$ cat src/rtl/exec_ctrl_multi.sv
// ---------------------------------------------------------------------------
// exec_ctrl_multi
//
// Execution controller for one compute core. A single start runs N tiles
// back to back. Each tile:
//   FEED  : streams operand-buffer read addresses, one per un-stalled cycle
//   FLUSH : fixed EXTRA_LATENCY-cycle pipeline flush
//   DRAIN : optional DRAIN_CYCLES-cycle partial-sum drain (psu_acc_en)
// A one-cycle tile_done marks each tile end. exec_done accompanies the
// tile_done of the last tile.
//
// Handshake: i_exec_start is a single-cycle request. It is accepted only in
// IDLE; o_busy is high from the first FEED cycle until the cycle after
// exec_done (or after an abort). There is no ready signal: a start seen
// while busy is dropped.
//
// Ports
//   i_clk, i_rst      clock, synchronous active-high reset
//   i_exec_start      start request (IDLE only)
//   i_exec_abort      abandon current job, back to IDLE next cycle
//   i_stall           freezes the FEED phase only
//   i_psu_acc_en      enable drain phase            (latched at start)
//   i_psu_depth       feed beats per tile minus one (latched at start)
//   i_n_tiles         tile count, 0 means 1         (latched at start)
//   i_rd_base         first read address            (loaded at start)
//   o_buf_valid_en    feed beat issued this cycle
//   o_rd_addr         registered read address
//   o_sys_buf_en      drain-phase enable
//   o_tile_done       end-of-tile pulse
//   o_exec_done       end-of-job pulse
//   o_busy            state != IDLE
//   o_dbg_state       current FSM state (IDLE=0 FEED=1 FLUSH=2 DRAIN=3)
// ---------------------------------------------------------------------------
module exec_ctrl_multi #(
  parameter int PSU_DEPTH_WIDTH = 9,
  parameter int EXTRA_LATENCY   = 51,
  parameter int DRAIN_CYCLES    = 4,
  parameter int TILE_CNT_WIDTH  = 8
) (
  input  logic                       i_clk,
  input  logic                       i_rst,
  input  logic                       i_exec_start,
  input  logic                       i_exec_abort,
  input  logic                       i_stall,
  input  logic                       i_psu_acc_en,
  input  logic [PSU_DEPTH_WIDTH-1:0] i_psu_depth,
  input  logic [TILE_CNT_WIDTH-1:0]  i_n_tiles,
  input  logic [PSU_DEPTH_WIDTH-1:0] i_rd_base,
  output logic                       o_buf_valid_en,
  output logic [PSU_DEPTH_WIDTH-1:0] o_rd_addr,
  output logic                       o_sys_buf_en,
  output logic                       o_tile_done,
  output logic                       o_exec_done,
  output logic                       o_busy,
  output logic [1:0]                 o_dbg_state
);

  typedef enum logic [1:0] {
    ST_IDLE  = 2'd0,
    ST_FEED  = 2'd1,
    ST_FLUSH = 2'd2,
    ST_DRAIN = 2'd3
  } state_t;

  localparam int FLUSH_W = $clog2(EXTRA_LATENCY + 1);
  localparam int DRAIN_W = $clog2(DRAIN_CYCLES + 1);
  localparam logic [FLUSH_W-1:0] FLUSH_LAST = FLUSH_W'(EXTRA_LATENCY - 1);
  localparam logic [DRAIN_W-1:0] DRAIN_LAST = DRAIN_W'(DRAIN_CYCLES - 1);

  state_t                     r_state;
  state_t                     w_state_next;
  logic [PSU_DEPTH_WIDTH-1:0] r_beat_cnt;
  logic [FLUSH_W-1:0]         r_flush_cnt;
  logic [DRAIN_W-1:0]         r_drain_cnt;
  logic [TILE_CNT_WIDTH-1:0]  r_tile_cnt;
  logic [TILE_CNT_WIDTH-1:0]  r_last_tile;   // n_tiles_eff - 1
  logic [PSU_DEPTH_WIDTH-1:0] r_depth;
  logic                       r_acc_en;
  logic [PSU_DEPTH_WIDTH-1:0] r_rd_addr;

  logic w_advance;    // beat actually advances address/counters
  logic w_tile_end;   // tile completes this cycle (never on an abort cycle)
  logic w_last_tile;

  assign w_last_tile = (r_tile_cnt == r_last_tile);

  always_comb begin
    w_state_next   = r_state;
    o_buf_valid_en = 1'b0;
    o_sys_buf_en   = 1'b0;
    o_tile_done    = 1'b0;
    o_exec_done    = 1'b0;
    w_advance      = 1'b0;
    w_tile_end     = 1'b0;

    case (r_state)
      ST_IDLE: begin
        if (i_exec_start) w_state_next = ST_FEED;
      end
      ST_FEED: begin
        o_buf_valid_en = ~i_stall;
        if (i_exec_abort) begin
          w_state_next = ST_IDLE;
        end else if (!i_stall) begin
          w_advance = 1'b1;
          if (r_beat_cnt == r_depth) w_state_next = ST_FLUSH;
        end
      end
      ST_FLUSH: begin
        if (i_exec_abort) begin
          w_state_next = ST_IDLE;
        end else if (r_flush_cnt == FLUSH_LAST) begin
          if (r_acc_en) w_state_next = ST_DRAIN;
          else          w_tile_end   = 1'b1;
        end
      end
      ST_DRAIN: begin
        o_sys_buf_en = 1'b1;
        if (i_exec_abort)                    w_state_next = ST_IDLE;
        else if (r_drain_cnt == DRAIN_LAST)  w_tile_end   = 1'b1;
      end
      default: w_state_next = ST_IDLE;
    endcase

    if (w_tile_end) begin
      o_tile_done = 1'b1;
      if (w_last_tile) begin
        o_exec_done  = 1'b1;
        w_state_next = ST_IDLE;
      end else begin
        w_state_next = ST_FEED;
      end
    end
  end

  always_ff @(posedge i_clk) begin
    if (i_rst) begin
      r_state     <= ST_IDLE;
      r_beat_cnt  <= '0;
      r_flush_cnt <= '0;
      r_drain_cnt <= '0;
      r_tile_cnt  <= '0;
      r_last_tile <= '0;
      r_depth     <= '0;
      r_acc_en    <= 1'b0;
      r_rd_addr   <= '0;
    end else begin
      r_state <= w_state_next;

      // Phase counters run only inside their phase and sit at zero otherwise,
      // so every FLUSH/DRAIN entry starts from zero without explicit loads.
      r_flush_cnt <= (r_state == ST_FLUSH) ? r_flush_cnt + FLUSH_W'(1) : '0;
      r_drain_cnt <= (r_state == ST_DRAIN) ? r_drain_cnt + DRAIN_W'(1) : '0;

      if (r_state == ST_IDLE && i_exec_start) begin
        r_depth     <= i_psu_depth;
        r_acc_en    <= i_psu_acc_en;
        r_last_tile <= (i_n_tiles == '0) ? '0 : i_n_tiles - TILE_CNT_WIDTH'(1);
        r_rd_addr   <= i_rd_base;
        r_beat_cnt  <= '0;
        r_tile_cnt  <= '0;
      end

      if (w_advance) begin
        r_rd_addr  <= r_rd_addr + PSU_DEPTH_WIDTH'(1);
        r_beat_cnt <= r_beat_cnt + PSU_DEPTH_WIDTH'(1);
      end

      // Next tile: address keeps running contiguously, only the beat count restarts.
      if (w_tile_end && !w_last_tile) begin
        r_tile_cnt <= r_tile_cnt + TILE_CNT_WIDTH'(1);
        r_beat_cnt <= '0;
      end
    end
  end

  assign o_rd_addr   = r_rd_addr;
  assign o_busy      = (r_state != ST_IDLE);
  assign o_dbg_state = r_state;

endmodule

$ cat config.mk
export PLATFORM = asap7
export DESIGN_NAME = exec_ctrl_multi
export DESIGN_NICKNAME = d
export VERILOG_FILES = /design/src/rtl/exec_ctrl_multi.sv
export SDC_FILE = /design/constraint.sdc
export NUM_CORES = 1
export LEC_CHECK = 0
export BUFFER_PORTS_ARGS = -buffer_cell BUFx4_ASAP7_75t_R
export CAP_MARGIN = 25
export CORE_AREA = 1 1 10.5 10.7
export CORNER = WC
export DETAILED_ROUTE_END_ITERATION = 8
export DIE_AREA = 0 0 11.5 11.7
export GPL_ROUTABILITY_DRIVEN = 0
export GPL_TIMING_DRIVEN = 0
export PLACE_DENSITY = 0.77
export SYNTH_ARGS = -nofsm -noshare
export SYNTH_HDL_FRONTEND = slang
export SYNTH_SLANG_ARGS = --single-unit
$ cat constraint.sdc
# times in ps, capacitances in fF
create_clock -name i_clk -period 400 [get_ports i_clk]
set_input_delay 40 -clock i_clk [delete_from_list [all_inputs] [get_ports i_clk]]
set_output_delay 40 -clock i_clk [all_outputs]
set_load 2 [all_outputs]
==> run metrics, run 1 <==
fraction of layout cells with a size suffix above 1 46.3%; final number of hold-violating endpoints 0; CTS Buf Count 5; failing checks setup timing; slowest stage cell, crit path DFFHQNx1; switching power 0.0740 mW; Primary FF master, synth DFFHQNx1; CP Max Fanout 3; Syn-to-layout area delta 30.6%; P_int about 0.19 mW; max-cap violation count 0; top cells by area in the synthesized netlist DFFHQNx1 (35%), OR3x1 (5.9%), AND3x1 (5.1%); CP Class flip-flop to primary output; Mapped Area about 46 µm²; CTS tree done; TritonRoute pass-1 iters 2; path depth of the worst reg2reg path 6; DRC violations left 0; Switching Fraction 28.0%; worst min path class input pin to flip-flop; final worst path period need 447 ps; Mapped Nets 403; dominant cell type by area after synthesis DFFHQNx1; Hold EP o_rd_addr[1]; Core Region approximately 89 µm²; Leak 831 nW; sequential cell area fraction in the yosys report a little over a third; worst hold stages 3; # H-tree levels 2; Worst-path clk slew 80 ps; number of global-route vias before repair 3502; CP Capture Type primary output; Port Buf Inserts 47; Clock Skew 13.8 ps; Critical Path RT between 300 and 400 ps; setup slack, reg-to-reg -40 ps; Root Buffer BUFx2; layout net count 505; largest net degree at the start of global routing 16; Synth Area per Inst 0.124 µm²; Hold Path Origin i_rd_base[1]; # setup viols final 36; Cell Pwr Density between 4000 and 5000 mW/mm²; maximum VDD drop 1.44 mV; fmax ~2200 MHz; vias after detailed routing 3673; sequential power share 53.1%; residual overflow from global routing 0; crit path buf inv count 2; Worst-Skew Late Latency just over 90 ps; initial DRC count 73; outcome complete, but fails checks; Clock power frac 19.8%; WP data arrival ~410 ps; FF+latch count, synth 55; crit-path max cell delay 114 ps; most frequent cells in the layout DFFHQNx1 (55), BUFx2 (50), BUFx4 (44); Vias/cell 6.76; Initial Util 51.5%; ANT cells 0; Max Slew Vio Count 0; most common cell after layout, fill and taps aside DFFHQNx1; clk sinks 55; synth warn 1; pre-CTS setup slack -40.8 ps; CP top delay family simple AND/OR/NAND/NOR gates; Die Ht 11.7 µm; Inst Count DP between 400 and 500; first-pass GRT wire length 1570 µm; RSZ-0062 raised after global routing true; Finished Layout Cells 543; Netlist cell types 34; clk buf depth 2; Critical Path, Cell by Cell NOR2x1 -> AND4x1 -> INVx2 -> NAND2x1 -> AND2x2 -> BUFx6f; Critical R2R Launch o_dbg_state[0]; DIE AREA 135 µm²; DP Wirelength approximately 670 µm; Total GRT Usage 8.83%; measured slew at the worst slew-check pin 98.8 ps; max_slew headroom between 60 and 70%; post-layout util 67.2%; Cell Rows 35; startpoint types flip-flop; antenna-violating nets left 0; Post-Route WL 974 µm; Final period util 112%; DIE WIDTH 11.5 µm; worst setup margin -46.7 ps; Yosys top cell area share a little over a third; IO Count 48; setup TNS -759 ps; WL/cell 1.79 µm; async set-reset flop share out of synthesis 0%; reg-to-reg endpoint r_beat_cnt[8]; Comb pwr share 27.1%; Synth Instances 371
[registers in the layout, summed over array words and instances, names as in the netlist]
signal	count
o_dbg_state	2
r_drain_cnt	3
r_beat_cnt	9
r_depth	9
r_flush_cnt	6
r_tile_cnt	8
o_rd_addr	9
r_last_tile	8
r_acc_en	1
[kinds of logic (layout without fill, tap and decap cells)]
family,Yosys count,after routing,share of synthesized area [%]
AOI/OAI and AO/OA,87,87,21.7
xor gates and xnor gates,20,20,6.98
buffers and inverters,72,173,9.23
DFF,55,55,34.9
and+or+nand+nor,137,138,27.2
[worst register-to-register path: cells and delay by family, from the launching register on]
family	cells	stage delay, ps
and+or+nand+nor	3	209
DFF	1	114
AOI/OAI and AO/OA	2	88
buffers and inverters	1	42
[power groups by stage]
stage / combinational [mW] / clock (mW) / sequential, mW
after floorplan: 0.0418 / 0 / 0.145
after global placement: 0.0575 / 0 / 0.146
after detailed placement: 0.0580 / 0 / 0.146
after CTS: 0.0665 / 0.0524 / 0.140
after global routing: 0.0745 / 0.0559 / 0.141
final: 0.0718 / 0.0524 / 0.140
[cell type report]
cell class              count  area, µm²
multi-input cells         245       27.0
flip-flops and latches     55       16.0
fillers                   474       29.3
well taps                  70       2.04
plain buffers              22       2.38
clock inverters             1     0.0729
repair buffers            102       10.2
clock buffers               6      0.437
inverters                  42       1.95
[through the flow]
| step | total power [mW] | hold WS, ps | instance area (µm²) |
|---|---|---|---|
| detailed placement | 0.204 | 90.1 | 53.2 |
| finish | 0.265 | 5.61 | 60.0 |
| global route | 0.271 | 1.94 | 60.0 |
| global placement | 0.203 | 88.0 | 53.2 |
| CTS | 0.259 | 6.32 | 58.2 |
| floorplan | 0.187 | 50.3 | 46.3 |
[worst max-delay path by stage]
stage | from | endpoint | slack [ps] | depth (start not counted)
floorplan | o_dbg_state[1] | r_beat_cnt[8] | -16 | 7
global placement | r_tile_cnt[1] | r_beat_cnt[4] | -38 | 7
detailed placement | r_tile_cnt[1] | r_beat_cnt[4] | -41 | 7
CTS | o_dbg_state[1] | o_exec_done | -44 | 7
global route | o_dbg_state[0] | o_exec_done | -59 | 6
finish | o_dbg_state[0] | o_exec_done | -47 | 6
[per-layer routing]
metal / GRT usage [%] / vias up / routed length, µm
M1: - / 1470 / -
M2: 19.4 / 1999 / 377
M3: 18.9 / 180 / 486
M4: 2.56 / 24 / 88
M5: 1.86 / 0 / 21
M6: 0 / 0 / 0
M7: 0 / - / 0
[what timing repair did]
action	in CTS	in global routing
gates cloned	3	2
endpoints found under the hold margin	4	2
setup buffers	34	11
pin swaps	21	31
hold buffers	4	2
endpoints found under the setup margin	38	37
gates resized for setup	41	27
[Yosys cell counts (all sizes together) (10+ instances only)]
| cell type | instances |
|---|---|
| NAND2 | 21 |
| XNOR2 | 11 |
| NOR2 | 20 |
| BUF | 30 |
| INV | 42 |
| AND2 | 11 |
| OAI21 | 10 |
| OA211 | 16 |
| DFFHQN | 55 |
| OR4 | 13 |
| OA21 | 18 |
| AOI21 | 10 |
| AO21 | 16 |
| OR3 | 31 |
| AND3 | 27 |
(Power assumes the default switching activity.)
==> run 2, diff against run 1 <==
CELL_PAD_IN_SITES_DETAIL_PLACEMENT = 2   (was default)
CELL_PAD_IN_SITES_GLOBAL_PLACEMENT = 2   (was default)
CORE_AREA = 1 1 12.8 13   (was 1 1 10.5 10.7)
DIE_AREA = 0 0 13.8 14   (was 0 0 11.5 11.7)
PLACE_DENSITY = default   (was 0.77)
PLACE_DENSITY_LB_ADDON = 0.08   (was default)
==> run 2 against run 1 <==
- the flow still finishes with violations (setup timing)
- design area up 0.97%
- largest power group unchanged
- die area up 44%
- first-iteration DRC count grew 1.4%
- clock skew down 8.5 ps
==> run metrics, run 2 (synthesized netlist as in run 1, its figures left out) <==
CP Capture Type primary output (unchanged); max-cap violation count 0 (unchanged); worst hold margin 12.9 ps (was 5.61 ps); initial DRC count 74 (was 73); clk buf depth 2 (unchanged); TritonRoute pass-1 iters 3 (was 2); CP Class flip-flop to primary output (unchanged); vias after detailed routing 3574 (was 3673); crit path buf inv count 1 (was 2); layout net count 510 (was 505); ANT cells 0 (unchanged); FILL cells 902 (was 474); # setup viols final 21 (was 36); sequential power share 51.7% (was 53.1%); Final period util 108% (was 112%); Worst-Skew Late Latency 87 ps (was 91 ps); Cell Pwr Density 4460 mW/mm² (was 4410 mW/mm²); critical path depth 5 (was 6); final worst path period need 433 ps (was 447 ps); Leak 839 nW (was 831 nW); Max Slew Vio Count 0 (unchanged); CTS tree done (unchanged); max_slew headroom 69.9% (was 69.1%); CP top delay family simple AND/OR/NAND/NOR gates (unchanged); final number of hold-violating endpoints 0 (unchanged); P_int 0.196 mW (was 0.190 mW); antenna-violating nets left 0 (unchanged); worst setup path start r_tile_cnt[1] (was o_dbg_state[0]); Root Buffer BUFx4 (was BUFx2); Critical R2R Launch r_tile_cnt[7] (was o_dbg_state[0]); maximum VDD drop 1.29 mV (was 1.44 mV); number of global-route vias before repair 3654 (was 3502); Die Ht 14 µm (was 11.7 µm); switching power 0.0739 mW (was 0.0740 mW); Critical Path, Cell by Cell XNOR2x2 -> AND4x1 -> AND5x2 -> AND2x2 -> BUFx6f (was NOR2x1 -> AND4x1 -> INVx2 -> NAND2x1 -> AND2x2 -> BUFx6f); Clock Skew 5.35 ps (was 13.8 ps); WP data arrival 393 ps (was 407 ps); largest net degree at the start of global routing 15 (was 16); Comb pwr share 26.4% (was 27.1%); Clock power frac 21.9% (was 19.8%); residual overflow from global routing 0 (unchanged); Vias/cell 6.33 (was 6.76); outcome complete, but fails checks (unchanged); Port Buf Inserts 47 (unchanged); DRC violations left 0 (unchanged); worst min path class input pin to flip-flop (unchanged); DP Wirelength 821 µm (was 665 µm); worst setup margin -33.0 ps (was -46.7 ps); measured slew at the worst slew-check pin 96.4 ps (was 98.8 ps); crit-path max cell delay 97 ps (was 114 ps); startpoint types flip-flop (unchanged); DIE WIDTH 13.8 µm (was 11.5 µm); RSZ-0062 raised after global routing true (unchanged); CTS Buf Count 5 (unchanged); setup TNS -401 ps (was -759 ps); failing checks setup timing (unchanged); Post-Route WL 1150 µm (was 974 µm); Pwr Total 0.271 mW (was 0.265 mW); most common cell after layout, fill and taps aside BUFx2 (was DFFHQNx1); most frequent cells in the layout BUFx2 (56), DFFHQNx1 (55), BUFx4 (50) (was DFFHQNx1 (55), BUFx2 (50), BUFx4 (44)); DIE AREA 193 µm² (was 135 µm²); Syn-to-layout area delta 31.8% (was 30.6%); first-pass GRT wire length 1810 µm (was 1570 µm); Critical Path RT 360 ps (about the same); Worst-path clk slew 44 ps (was 80 ps); post-layout util 43.3% (was 67.2%); setup slack, reg-to-reg -32 ps (was -40 ps); CP Max Fanout 2 (was 3); # H-tree levels 2 (unchanged); CP endpoint o_exec_done (unchanged); Switching Fraction 27.3% (was 28.0%); Initial Util 32.9% (was 51.5%); Core Region 140 µm² (was 89.3 µm²); Total GRT Usage 7.40% (was 8.83%); path depth of the worst reg2reg path 8 (was 6); WL/cell 2.03 µm (was 1.79 µm); clk sinks 55 (unchanged); reg-to-reg endpoint r_tile_cnt[3] (was r_beat_cnt[8]); IO Count 48 (unchanged); fmax 2310 MHz (was 2240 MHz); slowest stage cell, crit path DFFHQNx1 (unchanged); Cell Rows 44 (was 35); fraction of layout cells with a size suffix above 1 46.3% (about the same)
==> run 2: cell count changes in the layout (fill, tap and decap cells not counted), moves of 3 or more <==
cell,previous run,this run
BUFx4,44,50
BUFx3,14,11
BUFx6f,16,13
BUFx2,50,56
==> run 2: timing repair <==
action | CTS | global route
setup buffers | 36 | 15
endpoints found under the hold margin | 3 | 0
resized for setup | 35 | 17
pin swaps | 20 | 14
cloned | 2 | 0
hold buffers | 3 | 0
setup endpoints to repair | 38 | 29
==> run 2: worst min path at each step <==
stage	startpoint	to	slack, ps	cells past startpoint
CTS	i_rd_base[2]	o_rd_addr[2]	6	4
global placement	r_tile_cnt[7]	r_tile_cnt[7]	89	1
floorplan	i_rd_base[3]	o_rd_addr[3]	50	2
global route	i_rd_base[2]	o_rd_addr[2]	9	4
detailed placement	i_rd_base[6]	o_rd_addr[6]	91	3
finish	i_rd_base[2]	o_rd_addr[2]	13	4
==> run 2: cell type report <==
class	count	area (µm²)	area share (%)
Timing Repair Buffer	102	9.54	15.7
Clock buffer	6	0.583	0.962
Tap cell	88	2.57	4.23
Multi-Input combinational cell	244	26.7	44.1
Sequential cell	55	16.0	26.5
Inverter	42	1.95	3.22
Buffer	28	3.21	5.29
==> run 2: power by group through the flow <==
stage / Sequential [mW] / Combinational [mW] / Clock [mW]
2_1_floorplan: 0.145 / 0.0418 / 0
3_3_place_gp: 0.146 / 0.0589 / 0
3_5_place_dp: 0.146 / 0.0593 / 0
4_1_cts: 0.140 / 0.0681 / 0.0613
5_1_grt: 0.140 / 0.0752 / 0.0647
6_report: 0.140 / 0.0714 / 0.0592
==> run 2: through the flow <==
stage                     setup slack, ps  cells  area, µm²
final                               -33.0    565       60.6
after global routing                -47.0    565       60.6
after CTS                           -36.0    551       58.7
after detailed placement            -45.9    506       53.7
after global placement              -46.0    506       53.7
after floorplan                     -16.5    371       46.3
==> run 2: tightest hold or removal path, delay by kind of cell <==
| family | cells | cell delay (ps) |
|---|---|---|
| buffers and inverters | 2 | 46 |
| and+or+nand+nor | 2 | 40 |
==> run 2: layer usage <==
metal  track usage (%)  routed length, µm  share of wire [%]  vias up
M7                   0                  0                  0        -
M6                   0                  0                  0        0
M5                1.68                 22                1.9        0
M4                2.05                 46                4.0       23
M3                14.9                552                 48       98
M2                17.2                526                 46     1975
M1                   -                  -                  -     1478
==> run 3, diff against run 2 <==
PLACE_DENSITY = 0.88   (was default)
PLACE_DENSITY_LB_ADDON = default   (was 0.08)
==> run 3 against run 2 <==
- the flow still finishes with violations (setup timing)
- critical path type unchanged
- wire length is 3.6% higher
- critical path depth unchanged
- clock skew increased by 2.2 ps
- core utilization is 0.11 points higher
- clock power rose by 82%
- register-to-register slack is essentially flat
- first-iteration DRC count is 31% lower
- global-route usage rose by 0.081 points
- power up 18%
==> run metrics, run 3 (synthesized netlist as in run 1, its figures left out) <==
Vias/cell 6.57 (was 6.33); most frequent cells in the layout DFFHQNx1 (55), BUFx2 (53), BUFx4 (50) (was BUFx2 (56), DFFHQNx1 (55), BUFx4 (50)); worst setup margin -32.1 ps (was -33.0 ps); Port Buf Inserts 47 (unchanged); Finished Layout Cells 562 (was 565); P_int 0.240 mW (was 0.196 mW); post-layout util 43.5% (was 43.3%); DRC violations left 0 (unchanged); CP Max Fanout 2 (unchanged); number of global-route vias before repair 3685 (was 3654); vias after detailed routing 3695 (was 3574); Worst-path clk slew 50 ps (was 44 ps); Final period util 108% (about the same); sequential power share 43.9% (was 51.7%); Max Slew Vio Count 0 (unchanged); WP data arrival 392 ps (was 393 ps); worst hold stages 4 (unchanged); IO Count 48 (unchanged); first-pass GRT wire length 1850 µm (was 1810 µm); worst min path class input pin to flip-flop (unchanged); fraction of layout cells with a size suffix above 1 46.2% (was 46.3%); largest net degree at the start of global routing 18 (was 15); WL/cell 2.11 µm (was 2.03 µm); ANT cells 0 (unchanged); crit path buf inv count 1 (unchanged); Worst-Skew Late Latency 89 ps (was 87 ps); Core Region 140 µm² (unchanged); failing checks setup timing (unchanged); Post-DP Area 53.7 µm² (unchanged); max-cap violation count 0 (unchanged); slowest stage cell, crit path DFFHQNx1 (unchanged); Cell Rows 44 (unchanged); clk buf depth 2 (unchanged); layout net count 505 (was 510); Root Buffer BUFx4 (unchanged); outcome complete, but fails checks (unchanged); CTS Buf Count 5 (unchanged); critical path depth 5 (unchanged); final instance area 60.8 µm² (was 60.6 µm²); switching power 0.0779 mW (was 0.0739 mW); TritonRoute pass-1 iters 4 (was 3); CP Capture Type primary output (unchanged); RSZ-0062 raised after global routing true (unchanged); Die Ht 14 µm (unchanged); Leak 837 nW (was 839 nW); Clock Skew 7.51 ps (was 5.35 ps); # H-tree levels 2 (unchanged); residual overflow from global routing 0 (unchanged); DIE WIDTH 13.8 µm (unchanged); Syn-to-layout area delta 32.2% (was 31.8%); startpoint types flip-flop (unchanged); Critical Path RT 360 ps (about the same); Inst Count DP 506 (unchanged); most common cell after layout, fill and taps aside DFFHQNx1 (was BUFx2); CTS tree done (unchanged); clk sinks 55 (unchanged); fmax 2310 MHz (about the same); crit-path max cell delay 96 ps (was 97 ps); final number of hold-violating endpoints 0 (unchanged); path depth of the worst reg2reg path 8 (unchanged); final worst path period need 432 ps (was 433 ps); measured slew at the worst slew-check pin 95.6 ps (was 96.4 ps); Cell Pwr Density 5240 mW/mm² (was 4460 mW/mm²); antenna-violating nets left 0 (unchanged); Initial Util 32.9% (unchanged); DP Wirelength 821 µm (about the same); # setup viols final 26 (was 21); Total GRT Usage 7.48% (was 7.40%); Switching Fraction 24.5% (was 27.3%); Comb pwr share 22.1% (was 26.4%); Post-Route WL 1190 µm (was 1150 µm); initial DRC count 51 (was 74); Critical Path, Cell by Cell XNOR2x2 -> AND4x1 -> AND5x2 -> AND2x4 -> BUFx6f (was XNOR2x2 -> AND4x1 -> AND5x2 -> AND2x2 -> BUFx6f); maximum VDD drop 1.71 mV (was 1.29 mV); Clock power frac 33.9% (was 21.9%); max_slew headroom 70.1% (was 69.9%); CP Class flip-flop to primary output (unchanged); DIE AREA 193 µm² (unchanged); CP top delay family simple AND/OR/NAND/NOR gates (unchanged)
==> run 3: per-layer routing <==
metal	global-route usage [%]	wire, µm
M2	16.5	493
M3	16.2	624
M4	1.52	48
M5	1.70	21
M6	0	0
M7	0	0
==> run 3: metrics by stage <==
stage	power (mW)	TNS [ps]	hold WS, ps	worst slack [ps]
after floorplan	0.187	-93.7	50.3	-16.5
after global placement	0.204	-736	88.6	-46.0
after detailed placement	0.205	-817	91.7	-48.4
after CTS	0.316	-436	5.79	-36.7
after global routing	0.326	-780	2.08	-47.3
final	0.319	-446	5.79	-32.1
==> run 3: final timing paths <==
| path | start | end | slack [ps] |
|---|---|---|---|
| min | i_rd_base[2] | o_rd_addr[2] | 6 |
| max reg2reg | r_tile_cnt[3] | r_tile_cnt[1] | -31 |
| max | r_tile_cnt[3] | o_exec_done | -32 |
| min reg2reg | r_last_tile[6] | r_last_tile[6] | 91 |
==> run 3: layout make-up <==
class | count | area [µm²]
buffer | 27 | 2.81
inverter | 42 | 1.95
sequential | 55 | 16.0
clock buffer | 8 | 1.59
tap | 88 | 2.57
multi-input combinational | 244 | 26.7
fill | 873 | 79.1
timing repair buffer | 98 | 9.17
==> run 3: power by group through the flow <==
stage	Sequential, mW	Clock (mW)	Combinational, mW
2_1_floorplan	0.145	0	0.0418
3_3_place_gp	0.146	0	0.0584
3_5_place_dp	0.146	0	0.0592
4_1_cts	0.140	0.109	0.0670
5_1_grt	0.140	0.112	0.0739
6_report	0.140	0.108	0.0705
==> run 3: worst register-to-register path: cells and delay by family (launching register included) <==
| family | cells | stage delay, ps |
|---|---|---|
| and+or+nand+nor | 4 | 168 |
| DFF | 1 | 96 |
| buffers and inverters | 2 | 65 |
| xor gates and xnor gates | 1 | 51 |
| AOI/OAI and AO/OA | 1 | 32 |
==> run 3: what timing repair did <==
action                                 4_1_cts  5_1_grt
cloned                                       2        1
setup endpoints to repair                   37       29
pin swaps                                   16       14
endpoints found under the hold margin        3        0
hold buffers                                 3        0
setup buffers                               30       15
resized for setup                           37       14
